## src/rtl/i2s_rx.sv

```systemverilog
// I2S receiver: oversampled capture of bclk/lrck/data into parallel PCM samples.
// Optional slot-length checking is enabled by defining I2S_RX_FRAME_CHECK_EN.
module i2s_rx #(
    parameter int SAMPLE_WIDTH = 16,
    parameter int SLOT_WIDTH   = 32,
    parameter int DELAY_BITS   = 1
) (
    input  logic                    clk,
    input  logic                    reset,
    input  logic                    i2s_bclk,
    input  logic                    i2s_lrck,
    input  logic                    i2s_data,
    output logic [SAMPLE_WIDTH-1:0] sample_data,
    output logic                    sample_right,
    output logic                    sample_valid,
    output logic [SAMPLE_WIDTH-1:0] left_sample,
    output logic [SAMPLE_WIDTH-1:0] right_sample,
    output logic                    frame_error
);

    localparam int CW = $clog2(SLOT_WIDTH) + 1;
    localparam logic [CW-1:0] CNT_MAX  = {CW{1'b1}};
    localparam logic [CW-1:0] LAST_IDX = CW'(DELAY_BITS + SAMPLE_WIDTH - 1);
    localparam logic [CW-1:0] SKIP_END = CW'((DELAY_BITS > 1) ? DELAY_BITS - 1 : 0);

    typedef enum logic [2:0] {
        ST_ARM   = 3'd0,
        ST_WAIT  = 3'd1,
        ST_SKIP  = 3'd2,
        ST_SHIFT = 3'd3,
        ST_DONE  = 3'd4
    } state_t;

    logic bclk_meta, bclk_sync, bclk_last;
    logic lrck_meta, lrck_sync, lrck_q;
    logic data_meta, data_sync, data_q;
    logic rise;

    state_t                  state, state_nxt;
    logic [SAMPLE_WIDTH-1:0] shreg, shreg_nxt, shifted;
    logic [CW-1:0]           bit_cnt, bit_cnt_nxt, bit_inc;
    logic                    channel, channel_nxt;
    logic                    prev_lrck, prev_lrck_nxt;
    logic                    complete, complete_nxt;
    logic                    slot_edge;

    // Pin synchronizers and registered bclk rising-edge strobe with aligned lrck/data
    always_ff @(posedge clk or posedge reset) begin
        if (reset) begin
            bclk_meta <= 1'b0;
            bclk_sync <= 1'b0;
            bclk_last <= 1'b0;
            lrck_meta <= 1'b0;
            lrck_sync <= 1'b0;
            data_meta <= 1'b0;
            data_sync <= 1'b0;
            rise      <= 1'b0;
            lrck_q    <= 1'b0;
            data_q    <= 1'b0;
        end else begin
            bclk_meta <= i2s_bclk;
            bclk_sync <= bclk_meta;
            bclk_last <= bclk_sync;
            lrck_meta <= i2s_lrck;
            lrck_sync <= lrck_meta;
            data_meta <= i2s_data;
            data_sync <= data_meta;
            rise      <= bclk_sync & ~bclk_last;
            lrck_q    <= lrck_sync;
            data_q    <= data_sync;
        end
    end

    // FSM and capture state registers
    always_ff @(posedge clk or posedge reset) begin
        if (reset) begin
            state     <= ST_ARM;
            shreg     <= {SAMPLE_WIDTH{1'b0}};
            bit_cnt   <= {CW{1'b0}};
            channel   <= 1'b0;
            prev_lrck <= 1'b0;
            complete  <= 1'b0;
        end else begin
            state     <= state_nxt;
            shreg     <= shreg_nxt;
            bit_cnt   <= bit_cnt_nxt;
            channel   <= channel_nxt;
            prev_lrck <= prev_lrck_nxt;
            complete  <= complete_nxt;
        end
    end

    // Next-state logic; bit_cnt holds the index of the current bit within the slot
    always_comb begin
        state_nxt     = state;
        shreg_nxt     = shreg;
        bit_cnt_nxt   = bit_cnt;
        channel_nxt   = channel;
        prev_lrck_nxt = prev_lrck;
        complete_nxt  = 1'b0;
        shifted       = {shreg[SAMPLE_WIDTH-2:0], data_q};
        bit_inc       = (bit_cnt == CNT_MAX) ? bit_cnt : bit_cnt + CW'(1);
        slot_edge     = (lrck_q != prev_lrck);
        if (rise) begin
            prev_lrck_nxt = lrck_q;
            bit_cnt_nxt   = bit_inc;
            if (state == ST_ARM) begin
                state_nxt = ST_WAIT;
            end else if (slot_edge) begin
                // Any edge restarts capture; a partial sample in SKIP/SHIFT is dropped
                channel_nxt = lrck_q;
                bit_cnt_nxt = {CW{1'b0}};
                if (DELAY_BITS == 0) begin
                    shreg_nxt = shifted;
                    state_nxt = ST_SHIFT;
                end else if (DELAY_BITS == 1) begin
                    state_nxt = ST_SHIFT;
                end else begin
                    state_nxt = ST_SKIP;
                end
            end else begin
                case (state)
                    ST_SKIP: begin
                        state_nxt = (bit_inc == SKIP_END) ? ST_SHIFT : ST_SKIP;
                    end
                    ST_SHIFT: begin
                        shreg_nxt = shifted;
                        if (bit_inc == LAST_IDX) begin
                            state_nxt    = ST_DONE;
                            complete_nxt = 1'b1;
                        end else begin
                            state_nxt = ST_SHIFT;
                        end
                    end
                    default: begin
                        state_nxt = state;
                    end
                endcase
            end
        end else begin
            state_nxt = state;
        end
    end

    // Output registers load one cycle after the final sample bit is shifted
    always_ff @(posedge clk or posedge reset) begin
        if (reset) begin
            sample_valid <= 1'b0;
            sample_data  <= {SAMPLE_WIDTH{1'b0}};
            sample_right <= 1'b0;
            left_sample  <= {SAMPLE_WIDTH{1'b0}};
            right_sample <= {SAMPLE_WIDTH{1'b0}};
        end else begin
            sample_valid <= complete;
            if (complete) begin
                sample_data  <= shreg;
                sample_right <= channel;
                if (channel) begin
                    right_sample <= shreg;
                end else begin
                    left_sample <= shreg;
                end
            end
        end
    end

`ifdef I2S_RX_FRAME_CHECK_EN
    localparam logic [CW-1:0] SLOT_END = CW'(SLOT_WIDTH - 1);

    // Slot-length check at every edge that closes a slot (the first slot after ARM opens in WAIT)
    always_ff @(posedge clk or posedge reset) begin
        if (reset) begin
            frame_error <= 1'b0;
        end else begin
            frame_error <= rise && slot_edge && (state != ST_ARM) && (state != ST_WAIT)
                           && (bit_cnt != SLOT_END);
        end
    end
`else
    assign frame_error = 1'b0;
`endif

endmodule

```

## config.mk

```make
export PLATFORM = asap7
export DESIGN_NAME = i2s_rx
export DESIGN_NICKNAME = d
export VERILOG_FILES = /design/src/rtl/i2s_rx.sv
export SDC_FILE = /design/constraint.sdc
export NUM_CORES = 1
export LEC_CHECK = 0
export BUFFER_PORTS_ARGS = -buffer_cell BUFx4_ASAP7_75t_R
export CAP_MARGIN = 20
export CELL_PAD_IN_SITES_DETAIL_PLACEMENT = 1
export CELL_PAD_IN_SITES_GLOBAL_PLACEMENT = 1
export CORE_UTILIZATION = 51
export CORNER = TC
export DETAILED_ROUTE_END_ITERATION = 7
export PLACE_DENSITY = 0.95
export SETUP_SLACK_MARGIN = 15.0
export SYNTH_ARGS = -nofsm -noshare
export SYNTH_HDL_FRONTEND = slang
export SYNTH_SLANG_ARGS = --single-unit
```

## constraint.sdc

```tcl
# times in ps, capacitances in fF
create_clock -name clk -period 530 [get_ports clk]
set_input_delay 53 -clock clk [delete_from_list [all_inputs] [get_ports clk]]
set_output_delay 53 -clock clk [all_outputs]
set_load 10 [all_outputs]
```

# Word level (Yosys, flattened, before mapping)
# Index checks and enable logic that the tools add are counted.
word_totals:
  latchBits: 0
  regBits: 88
  mem_count: 0
  mem_bits_rw: 0
  out_inout_bits: 51
  inputBits: 5
  rom_bits: 0
  elab_cells: 53
op_classes:
  shifts: 0
  n_addsub: 1
  div_mod_pow: 0
  reduce_logical: 8
  n_eq_ne: 5
  bitwise_logic: 5
  muxes: 13
  magnitude_cmp: 0
  mul: 0
op_table:
  columns: ["op", "n"]
  rows:
  - ["6-bit 2-to-1 mux", 3]
  - ["3-bit 2-to-1 mux", 3]
  - ["6-bit by 1-bit adder with 6-bit output (second input constant)", 1]
  - ["3-bit by 2-bit == test with 1-bit output (second input constant)", 2]
  - ["6-bit by 5-bit == test with 1-bit output (second input constant)", 1]
  - ["6-bit == test (second input constant)", 1]
  - ["6-bit logical NOT", 1]
  - ["1-bit 2-to-1 mux", 6]
  - ["3-bit case mux with 2 select lines", 1]
  - ["2-bit AND reduction", 3]
  - ["1-bit inverter", 4]
  - ["4-bit AND reduction", 1]
  - ["4-bit nonzero test", 1]
  - ["3-bit logical NOT", 1]
  - ["3-bit AND reduction", 1]
  - ["1-bit AND", 1]
  - ["1-bit != test", 1]

# Depth between registers and ports, before layout
# Gate-level depths: netlist of run 1.
depth:
  depth_word: 8
  ltp_mapped: 6
  ltp_nobuf: 3

# Worst setup path before layout of run 1
# Ideal clock, no wire load.
synth_path:
  kind: "register -> register"
  start: "register prev_lrck"
  end: "register shreg[0]"
  synth_period_minus_slack_ps: 243.2
  required_ps: 503.9
  setup_ps: 26.1
  n_path_buf: 2
  path_slack_ps: 286.8
  stages_incl_launch_ff: 6
  arrival_time_ps: 217.1
  path_cell_list: "DFFASRHQNx1 > XOR2x2 > OR4x1 > BUFx6f > BUFx12f > AOI21x1"
synth_between:
  elab_chain_cells: 3
synth_rtl:
  columns: ["item", "line", "rtl"]
  rows:
  - ["start: declaration", "43", "logic prev_lrck, prev_lrck_nxt;"]
  - ["start signal: assignment", "88", "prev_lrck <= prev_lrck_nxt;"]
  - ["1-bit != test", "103", "slot_edge = (lrck_q != prev_lrck);"]
  - ["1-bit inverter (no line)", null, null]
  - ["4-bit AND reduction (no line)", null, null]
  - ["end signal: assignment", "78", "shreg <= {SAMPLE_WIDTH{1'b0}};"]
  - ["end signal: assignment", "85", "shreg <= shreg_nxt;"]
  - ["end: declaration", "40", "logic [SAMPLE_WIDTH-1:0] shreg, shreg_nxt, shifted;"]
# No other way between the ends.
# A chain may end at the register's enable or synchronous reset.

# Worst setup path in the final report of run 1
layout_path:
  start: "register channel"
  end: "register right_sample[4]"
layout_between:
  elab_chain_cells: 1
layout_rtl:
  columns: ["item", "line", "rtl"]
  rows:
  - ["start: declaration", "42", "logic channel, channel_nxt;"]
  - ["start signal: assignment", "87", "channel <= channel_nxt;"]
  - ["2-bit AND reduction (no line)", null, null]
  - ["end signal: assignment", "152", "right_sample <= {SAMPLE_WIDTH{1'b0}};"]
  - ["end signal: assignment", "159", "right_sample <= shreg;"]
  - ["end: declaration", "17", "output logic [SAMPLE_WIDTH-1:0] right_sample,"]
# No other way between the ends.

==> flow_metrics.tcl, run 1 <==
set metrics [dict create \
    yosys_warnings 1 \
    clock_latency_ps 69 \
    cts.reportedPaths.clkPinSlew_ps 43 \
    synth_cells 374 \
    root_buffer "BUFx2" \
    slowest_delay_ps 128 \
    drv_slew 0 \
    final_hold_viol_count 0 \
    switching_share 0.408 \
    pin_count 56 \
    cp.arrival_ps 378 \
    portBuffers 54 \
    place_congestion 0.517 \
    first_global_vias 3649 \
    hpwl_um 815 \
    vias 3749 \
    syn_avg_cell_area_sq_um 0.153 \
    routedWlPerCell_um 1.88 \
    die_width_um 12.6 \
    clkPwrFrac 0.262 \
    rows 38 \
    p_int_w 0.000238 \
    dp_slack_ps 213 \
    dieArea_sq_um 159 \
    yosysTopAreaCellShare 0.581 \
    drc 0 \
    worstSetupStartpoint "channel" \
    slew-limit-headroom 0.429 \
    period_share 0.614 \
    synth_area_sq_um 57.4 \
    synthTopCellsByArea "DFFASRHQNx1, OA21x2, INVx1, NAND2x1, AOI21x1" \
    fin_skew_ps 6.71 \
    setup_ws_ps 205 \
    syn_to_final_growth_pct 21.1 \
    grt_max_degree 50 \
    finalSetupViolCount 0 \
    irDropWorstVdd_mv 2.36 \
    power.switching_w 0.000164 \
    grt_pass1_wl_mm 1.87 \
    cts_tree "built" \
    nets 519 \
    viasPerCell 6.30 \
    routed_wl_mm 1.12 \
    total_power_w 0.000402 \
    chipHeight_um 12.6 \
    r2r_slack_ps 205 \
    crit_required_ps 582 \
    drtIter0Drc 76 \
    fin_crit_ps 325 \
    ctsResizeCount 0 \
    worstPathMaxFanout 26 \
    cp_slowest_cell "DFFASRHQNx1" \
    antenna_left 0 \
    cts.sinks 88 \
    max_freq_ghz 3.07 \
    firstDrtPassIters 3 \
    cap_violations 0 \
    cp-end-kind "flip-flop" \
    critPathKind "reg -> reg" \
    seqPwrFrac 0.543 \
    worstMarginPinSlew_ps 183 \
    grt_usage 0.0897 \
    hold_class "in -> async" \
    synth-seq-area-share 0.581 \
    outcome "complete, no violations" \
    powerDensity_mw_per_mm2 5790 \
    startpoint_type "flip-flop" \
    path_cells "NOR2x1 -> BUFx3 -> NAND2x1 -> OA21x2" \
    drive_gt1_frac 0.279 \
    rsz0062_at_grt "false" \
    ys_types 31 \
    yosysTopAreaCell "DFFASRHQNx1" \
    r2r-start "channel" \
    comb_power_share 0.195 \
    holdWs_ps 15.6 \
    ys_ff_latch 88 \
    htreeDepth 3 \
    start_util 0.531 \
    overflow 0 \
    antennaDiodeCount 0 \
    p_leak_nw 53.0 \
    coreArea_sq_um 108 \
    numCtsBuffers 9 \
    cts_buffer_depth 2 \
    post-cts-setup-buffers 0 \
    tns_ps 0 \
]
## synthesized netlist by cell type
cell,instances
DFFASRHQNx1,88
INVx1,82
OA21x2,51
NAND2x1,38
AOI21x1,19
BUFx2,18
AO21x1,17
AND5x1,16
OR4x1,6
NOR2x1,5
AND3x1,4
OR3x1,4
OA211x2,3
OR2x2,3
AND2x2,2
AO22x1,2
BUFx6f,2
AND3x2,1
AO31x2,1
AOI22x1,1
BUFx12f,1
BUFx3,1
NAND3x1,1
NOR3x1,1
OAI22x1,1
OR5x1,1
OR5x2,1
TIEHIx1,1
TIELOx1,1
XNOR2x2,1
XOR2x2,1
## logic make-up after synthesis
family                    Yosys count  share of synthesized area
buffers and inverters             104                     0.0965
AOI/OAI and AO/OA                  95                      0.175
DFF                                88                      0.581
and+or+nand+nor                    83                      0.140
xor gates and xnor gates            2                    0.00559
other                               2                    0.00152
## placed cells by master, fill, tap and decap left out, drive strengths merged
| cell type | n |
|---|---|
| OR5 | 2 |
| TIELO | 1 |
| AND5 | 16 |
| AOI22 | 1 |
| OAI22 | 1 |
| AND2 | 2 |
| AO21 | 17 |
| TIEHI | 88 |
| BUF | 75 |
| OR2 | 3 |
| INV | 86 |
| OA21 | 51 |
| OR3 | 4 |
| NAND2 | 38 |
| OA211 | 3 |
| XNOR2 | 1 |
| NOR2 | 5 |
| AND3 | 5 |
| XOR2 | 1 |
| OR4 | 6 |
| NOR3 | 1 |
| DFFASRHQN | 88 |
| NAND3 | 1 |
| AO31 | 1 |
| CKINVDC | 1 |
| AO22 | 2 |
| AOI21 | 19 |
## flip-flops by register name (all words and copies together), names as in the netlist, 3 cells and up
name	count
left_sample	16
right_sample	16
sample_data	16
shreg	16
bit_cnt	6
state	3
## area by class of cell
cell class / count / area, sq um
repair buffers: 64 / 6.30
clock inverters: 5 / 0.685
inverters: 82 / 3.62
well taps: 76 / 2.22
multi-input cells: 180 / 18.4
tie cells: 89 / 3.89
flip-flops and latches: 88 / 33.4
clock buffers: 11 / 1.01
fillers: 769 / 38.5
## repair_timing
| action | in CTS | in global routing |
|---|---|---|
| endpoints found under the hold margin | 3 | 0 |
| hold buffers | 6 | 0 |
| endpoints found under the setup margin | 0 | 0 |
## through the flow
stage          area, sq um  instances  utilization
6_report              69.5        595        0.643
5_1_grt               69.5        595        0.643
4_1_cts               69.5        595        0.643
3_5_place_dp          67.4        573        0.623
3_3_place_gp          67.4        573        0.623
2_1_floorplan         61.2        461            -
## metal layers
metal / vias to the layer above / track usage / routed length [um]
M2: 2114 / 0.204 / 414
M5: 0 / 0.0260 / 26
M3: 209 / 0.190 / 601
M6: 0 / 0 / 0
M1: 1390 / - / -
M7: - / 0 / 0
M4: 36 / 0.0187 / 80
## path summary, 6_finish.rpt
| check | end | cells past startpoint |
|---|---|---|
| worst min register to register | bclk_last | 1 |
| worst max-delay path | right_sample[4] | 4 |
| worst max register to register | right_sample[4] | 4 |
| max in group asynchronous | state[2] | 3 |
| min in group clk | data_meta | 3 |
| worst min-delay path | sample_data[10] | 2 |
## critical path, delay by kind of cell, from the launching register on
family / cells / cell delay, ps
buf+inv: 1 / 59
flops: 1 / 128
compound gates: 1 / 25
simple gates: 2 / 90
## power groups by stage
stage / sequential (W) / combinational [W] / clock, W
6_report: 0.000219 / 0.0000783 / 0.000105
5_1_grt: 0.000221 / 0.0000829 / 0.000113
4_1_cts: 0.000218 / 0.0000777 / 0.000107
3_5_place_dp: 0.000223 / 0.0000768 / 0
3_3_place_gp: 0.000222 / 0.0000740 / 0
2_1_floorplan: 0.000209 / 0.0000793 / 0
(Power assumes the default switching activity.)
==> run 2, diff against run 1 <==
--- a/config.mk
+++ b/config.mk
@@ -5,14 +5,15 @@
 export SDC_FILE = /design/constraint.sdc
 export NUM_CORES = 1
 export LEC_CHECK = 0
+export ABC_AREA = 1
 export BUFFER_PORTS_ARGS = -buffer_cell BUFx4_ASAP7_75t_R
 export CAP_MARGIN = 20
 export CELL_PAD_IN_SITES_DETAIL_PLACEMENT = 1
 export CELL_PAD_IN_SITES_GLOBAL_PLACEMENT = 1
-export CORE_UTILIZATION = 51
+export CORE_UTILIZATION = 43
 export CORNER = TC
 export DETAILED_ROUTE_END_ITERATION = 7
-export PLACE_DENSITY = 0.95
+export PLACE_DENSITY = 0.9
 export SETUP_SLACK_MARGIN = 15.0
 export SYNTH_ARGS = -nofsm -noshare
 export SYNTH_HDL_FRONTEND = slang
==> constraint.sdc (replaced) <==
# times in ps, capacitances in fF
create_clock -name clk -period 260 [get_ports clk]
set_input_delay 26 -clock clk [delete_from_list [all_inputs] [get_ports clk]]
set_output_delay 26 -clock clk [all_outputs]
set_load 10 [all_outputs]
==> run 2 against run 1 <==
Via count down 3.4%. First-iteration DRC count rose by 26%. Worst setup slack worse by 180 ps. Critical endpoint is now complete. Largest power group unchanged. Largest cell class unchanged.
==> flow_metrics.tcl, run 2 <==
set metrics [dict create \
    setup_ws_ps 19.8 \
    rsz0062_at_grt "false" \
    fin_skew_ps 4.87 \
    worstMarginPinSlew_ps 102 \
    htreeDepth 3 \
    clock_latency_ps 65 \
    max_freq_ghz 4.16 \
    syn_to_final_growth_pct 24.9 \
    antennaDiodeCount 0 \
    hold_class "in -> reg" \
    crit_buf_inv 2 \
    drc 0 \
    root_buffer "BUFx4" \
    die_width_um 13.7 \
    dp_slack_ps 1.02 \
    numCtsBuffers 9 \
    cp.arrival_ps 287 \
    irDropWorstVdd_mv 3.26 \
    slowest_delay_ps 82 \
    rows 42 \
    chipHeight_um 13.7 \
    holdWs_ps 16.0 \
    vias 3620 \
    synth_flop_cell "DFFASRHQNx1" \
    hpwl_um 769 \
    cts.reportedPaths.clkPinSlew_ps 27 \
    synthTopCellsByArea "DFFASRHQNx1, NOR2x1, AO21x1, INVx1, NAND2x2" \
    synth_cells 379 \
    start_util 0.445 \
    cts_buffer_depth 2 \
    dieArea_sq_um 187 \
    ys_ff_latch 88 \
    ctsResizeCount 0 \
    p_leak_nw 56.3 \
    drive_gt1_frac 0.242 \
    fillers 880 \
    finalSetupViolCount 0 \
    yosysTopAreaCellShare 0.569 \
    multi_input_area_sq_um 19.5 \
    nets 550 \
    cp_slowest_cell "DFFASRHQNx1" \
    layout_common_cells "DFFASRHQNx1, TIEHIx1, INVx1" \
    yosysTopAreaCell "DFFASRHQNx1" \
    drv_slew 0 \
    cts_tree "built" \
    grt_max_degree 36 \
    viasPerCell 5.72 \
    final_hold_viol_count 0 \
    overflow 0 \
    portBuffers 54 \
    cap_violations 0 \
    grt_usage 0.0734 \
    fin_crit_ps 240 \
    coreArea_sq_um 132 \
    synth-seq-area-share 0.569 \
    grt_pass1_wl_mm 1.73 \
    ys_types 28 \
    fin_area_sq_um 73.2 \
    crit_required_ps 307 \
    critPathKind "reg -> reg" \
    synth_area_sq_um 58.6 \
    yosys_warnings 1 \
    drtIter0Drc 96 \
    cts.sinks 88 \
    startpoint_type "flip-flop" \
    path_cells "XNOR2x1 -> NAND2x2 -> NOR2x2 -> BUFx6f -> NAND2x1 -> INVx1" \
    outcome "complete, no violations" \
    worstPathMaxFanout 17 \
    routed_wl_mm 1.06 \
    critPathTopFamily "flip-flops" \
    routedWlPerCell_um 1.67 \
    synth.cells.most_frequent "DFFASRHQNx1, INVx1, NOR2x1" \
    period_share 0.924 \
    powerDensity_mw_per_mm2 9590 \
    seqCellArea_sq_um 33.4 \
    tns_ps 0 \
    async_reset_ff_frac 1.00 \
    cp-end-kind "flip-flop" \
    dpl_cell_area_sq_um 70.0 \
    firstDrtPassIters 3 \
    syn_avg_cell_area_sq_um 0.155 \
    final_core_util 0.556 \
    slew-limit-headroom 0.682 \
    first_global_vias 3546 \
    pin_count 56 \
    synthMostInstantiatedCell "DFFASRHQNx1" \
    place_congestion 0.559 \
    antenna_left 0 \
]
[run 2: cell count changes after synthesis, sizes merged, moves of 3 or more]
cell,previous run,this run
OA21,51,2
AO21,17,49
OR4,6,0
OAI21,0,22
NOR2,5,62
AND5,16,0
AND3,5,0
BUF,22,16
OR3,4,0
OA211,3,0
NAND2,38,34
INV,82,85
AOI21,19,4
OR2,3,0
[run 2: path summary, 6_finish.rpt]
check	start	end	slack, ps	cells after the start
max	lrck_q	complete	20	6
min	i2s_lrck	lrck_meta	16	4
max reg2reg	lrck_q	complete	20	6
min reg2reg	data_sync	data_q	43	1
max in group asynchronous	reset	sample_valid	154	5
min in group asynchronous	reset	data_meta	18	4
[run 2: area by class of cell]
class                           instances  area share
Tie cell                               89      0.0532
Clock inverter                          4     0.00478
Tap cell                               84      0.0335
Sequential cell                        88       0.456
Multi-Input combinational cell        188       0.267
Inverter                               85      0.0526
Clock buffer                           11      0.0163
Timing Repair Buffer                   84       0.117
[run 2: what timing repair did]
item,4_1_cts,5_1_grt
setup buffers,5,3
hold buffers,11,0
endpoints found under the setup margin,18,1
endpoints found under the hold margin,33,0
[run 2: kinds of logic (layout without fill, tap and decap cells)]
logic type,count (synthesis),count (layout),synth area share
and+or+nand+nor,103,103,0.183
buffers and inverters,101,184,0.0958
DFF,88,88,0.569
AOI/OAI and AO/OA,81,81,0.139
xor gates and xnor gates,4,4,0.0112
other,2,89,0.00149
[run 2: worst register-to-register path, stage by stage (launching register included)]
cell         delay [ps]
DFFASRHQNx1          82
XNOR2x1              37
NAND2x2              15
NOR2x2               14
BUFx6f               33
NAND2x1              25
INVx1                15
[run 2: power by group]
group / internal, W / switching (W)
Clock: 0.0000900 / 0.000135
Sequential: 0.000270 / 0.0000259
Combinational: 0.0000718 / 0.000109
Total: 0.000432 / 0.000270
[run 2: layer usage]
metal / vias to the layer above / wire, um / global-route usage
M7: - / 0 / 0
M6: 0 / 0 / 0
M2: 2051 / 372 / 0.151
M5: 0 / 28 / 0.0223
M1: 1364 / - / -
M4: 44 / 77 / 0.0239
M3: 161 / 577 / 0.161
[run 2: through the flow]
stage,std cells,power (W)
after floorplan,466,0.000446
after global placement,599,0.000450
after detailed placement,599,0.000454
after CTS,630,0.000697
after global routing,633,0.000729
final,633,0.000701
==> run 3, diff against run 2 <==
--- a/config.mk
+++ b/config.mk
@@ -10,11 +10,11 @@
 export CAP_MARGIN = 20
 export CELL_PAD_IN_SITES_DETAIL_PLACEMENT = 1
 export CELL_PAD_IN_SITES_GLOBAL_PLACEMENT = 1
+export CORE_ASPECT_RATIO = 1.4
 export CORE_UTILIZATION = 43
 export CORNER = TC
 export DETAILED_ROUTE_END_ITERATION = 7
 export PLACE_DENSITY = 0.9
-export SETUP_SLACK_MARGIN = 15.0
 export SYNTH_ARGS = -nofsm -noshare
 export SYNTH_HDL_FRONTEND = slang
 export SYNTH_SLANG_ARGS = --single-unit
==> run 3 against run 2 <==
Count of clock-buffer cells in the layout up 1. Global-route usage down 0.17 points. Largest power group unchanged. Routed wire length down 3.5%. First-iteration DRC count down 27%. Sequential power up 3%.
==> flow_metrics.tcl, run 3 (synthesis results as in run 2) <==
set metrics [dict create \
    m2Wirelength_um 346 \
    hpwl_um 791 \
    dpl_cell_area_sq_um 70.5 \
    dp_slack_ps 12.1 \
    slowest_delay_ps 89 \
    coreArea_sq_um 133 \
    clock_latency_ps 64 \
    path_cells "NAND3x2 -> NAND2x2 -> NOR2x2 -> BUFx6f -> NAND2x2 -> OAI21x1" \
    tns_ps 0 \
    reg2regPathDepth 6 \
    fin_area_sq_um 72.9 \
    fillers 937 \
    ctsResizeCount 0 \
    drive_gt1_frac 0.232 \
    crit_buf_inv 1 \
    seqCellArea_sq_um 33.4 \
    m4_wirelength_um 69 \
    hold_class "in -> async" \
    irDropWorstVdd_mv 3.16 \
    r2r-start "state[2]" \
    period_share 0.963 \
    antennaDiodeCount 0 \
    first_global_vias 3639 \
    drtIter0Drc 70 \
    place_congestion 0.510 \
    routed_wl_mm 1.02 \
    cp_slowest_cell "DFFASRHQNx1" \
    grt_pass1_wl_mm 1.72 \
    reg2reg_to "shreg[5]" \
    nets 542 \
    overflow 0 \
    dieArea_sq_um 188 \
    grt_max_degree 36 \
    finalSetupViolCount 0 \
    wl_m3_um 575 \
    rsz0062_at_grt "false" \
    start_util 0.442 \
    p_leak_nw 55.0 \
    cts_buffer_depth 2 \
    cts.reportedPaths.clkPinSlew_ps 25 \
    cp.arrival_ps 296 \
    htreeDepth 3 \
    cts_tree "built" \
    routedWlPerCell_um 1.59 \
    setup_ws_ps 9.50 \
    vias 3560 \
    portBuffers 54 \
    pin_count 56 \
    cap_violations 0 \
    hold_buffers 11 \
    powerDensity_mw_per_mm2 9320 \
    finalNonFillerCells 642 \
    r2r_slack_ps 9 \
    drv_slew 0 \
    firstDrtPassIters 2 \
    viasPerCell 5.55 \
    layout_common_cells "DFFASRHQNx1, TIEHIx1, INVx1" \
    cts.sinks 88 \
    fin_skew_ps 3.82 \
    chipHeight_um 15.8 \
    cp-end-kind "flip-flop" \
    post-cts-setup-buffers 0 \
    multi_input_area_sq_um 19.5 \
    final_hold_viol_count 0 \
    startpoint_type "flip-flop" \
    crit_required_ps 306 \
    numCtsBuffers 9 \
    worstMarginPinSlew_ps 107 \
    cpMostUsedCell "NAND2x2" \
    rows 50 \
    critPathTopFamily "flip-flops" \
    outcome "complete, no violations" \
    fin_crit_ps 251 \
    slew-limit-headroom 0.667 \
    worstPathMaxFanout 20 \
    grt_usage 0.0716 \
    max_freq_ghz 3.99 \
    antenna_left 0 \
    critPathKind "reg -> reg" \
    die_width_um 11.9 \
    drc 0 \
    syn_to_final_growth_pct 24.4 \
    root_buffer "BUFx4" \
    holdWs_ps 14.6 \
    dp_cells 615 \
]
run 3: cell types whose count changed in the layout (fill, tap and decap cells not counted):
cell    previous run  this run
BUFx10             2         0
BUFx2             12        13
BUFx3             10         3
BUFx8              0         1
INVx4              2         1
INVx5              0         2
INVx6              1         0
run 3: where the power goes:
group	internal, W	leakage, nW	total (W)	switching (W)
clock network	0.0000907	1.86	0.000227	0.000136
registers	0.000270	12.9	0.000306	0.0000360
logic	0.0000542	40.2	0.000146	0.0000919
total	0.000415	55.0	0.000679	0.000264
run 3: per-layer routing:
metal | part of all wire | GRT usage
M3 | 0.56 | 0.161
M2 | 0.34 | 0.142
M7 | 0 | 0
M5 | 0.027 | 0.0234
M6 | 0 | 0
M4 | 0.068 | 0.0205
run 3: area by class of cell:
type,instances,share of cell area
tap,100,0.0400
multi-input combinational,188,0.268
tie,89,0.0534
clock buffer,12,0.0170
clock inverter,4,0.00480
timing repair buffer,76,0.106
inverter,85,0.0528
sequential,88,0.458
run 3: how the worst max path moves through the flow:
stage / from / end / cells past startpoint
floorplan: reset / bclk_last / 1
global placement: state[2] / shreg[5] / 6
detailed placement: state[2] / shreg[6] / 6
CTS: state[2] / shreg[2] / 6
global route: state[2] / shreg[3] / 6
finish: state[2] / shreg[5] / 6
run 3: per-stage QoR:
step,power [W],utilization
final,0.000679,0.549
after global routing,0.000707,0.549
after CTS,0.000684,0.549
after detailed placement,0.000458,0.531
after global placement,0.000453,0.531
after floorplan,0.000446,-
run 3: worst min-delay path, delay by kind of cell:
kind	cells	cell delay, ps
buffers and inverters	4	88
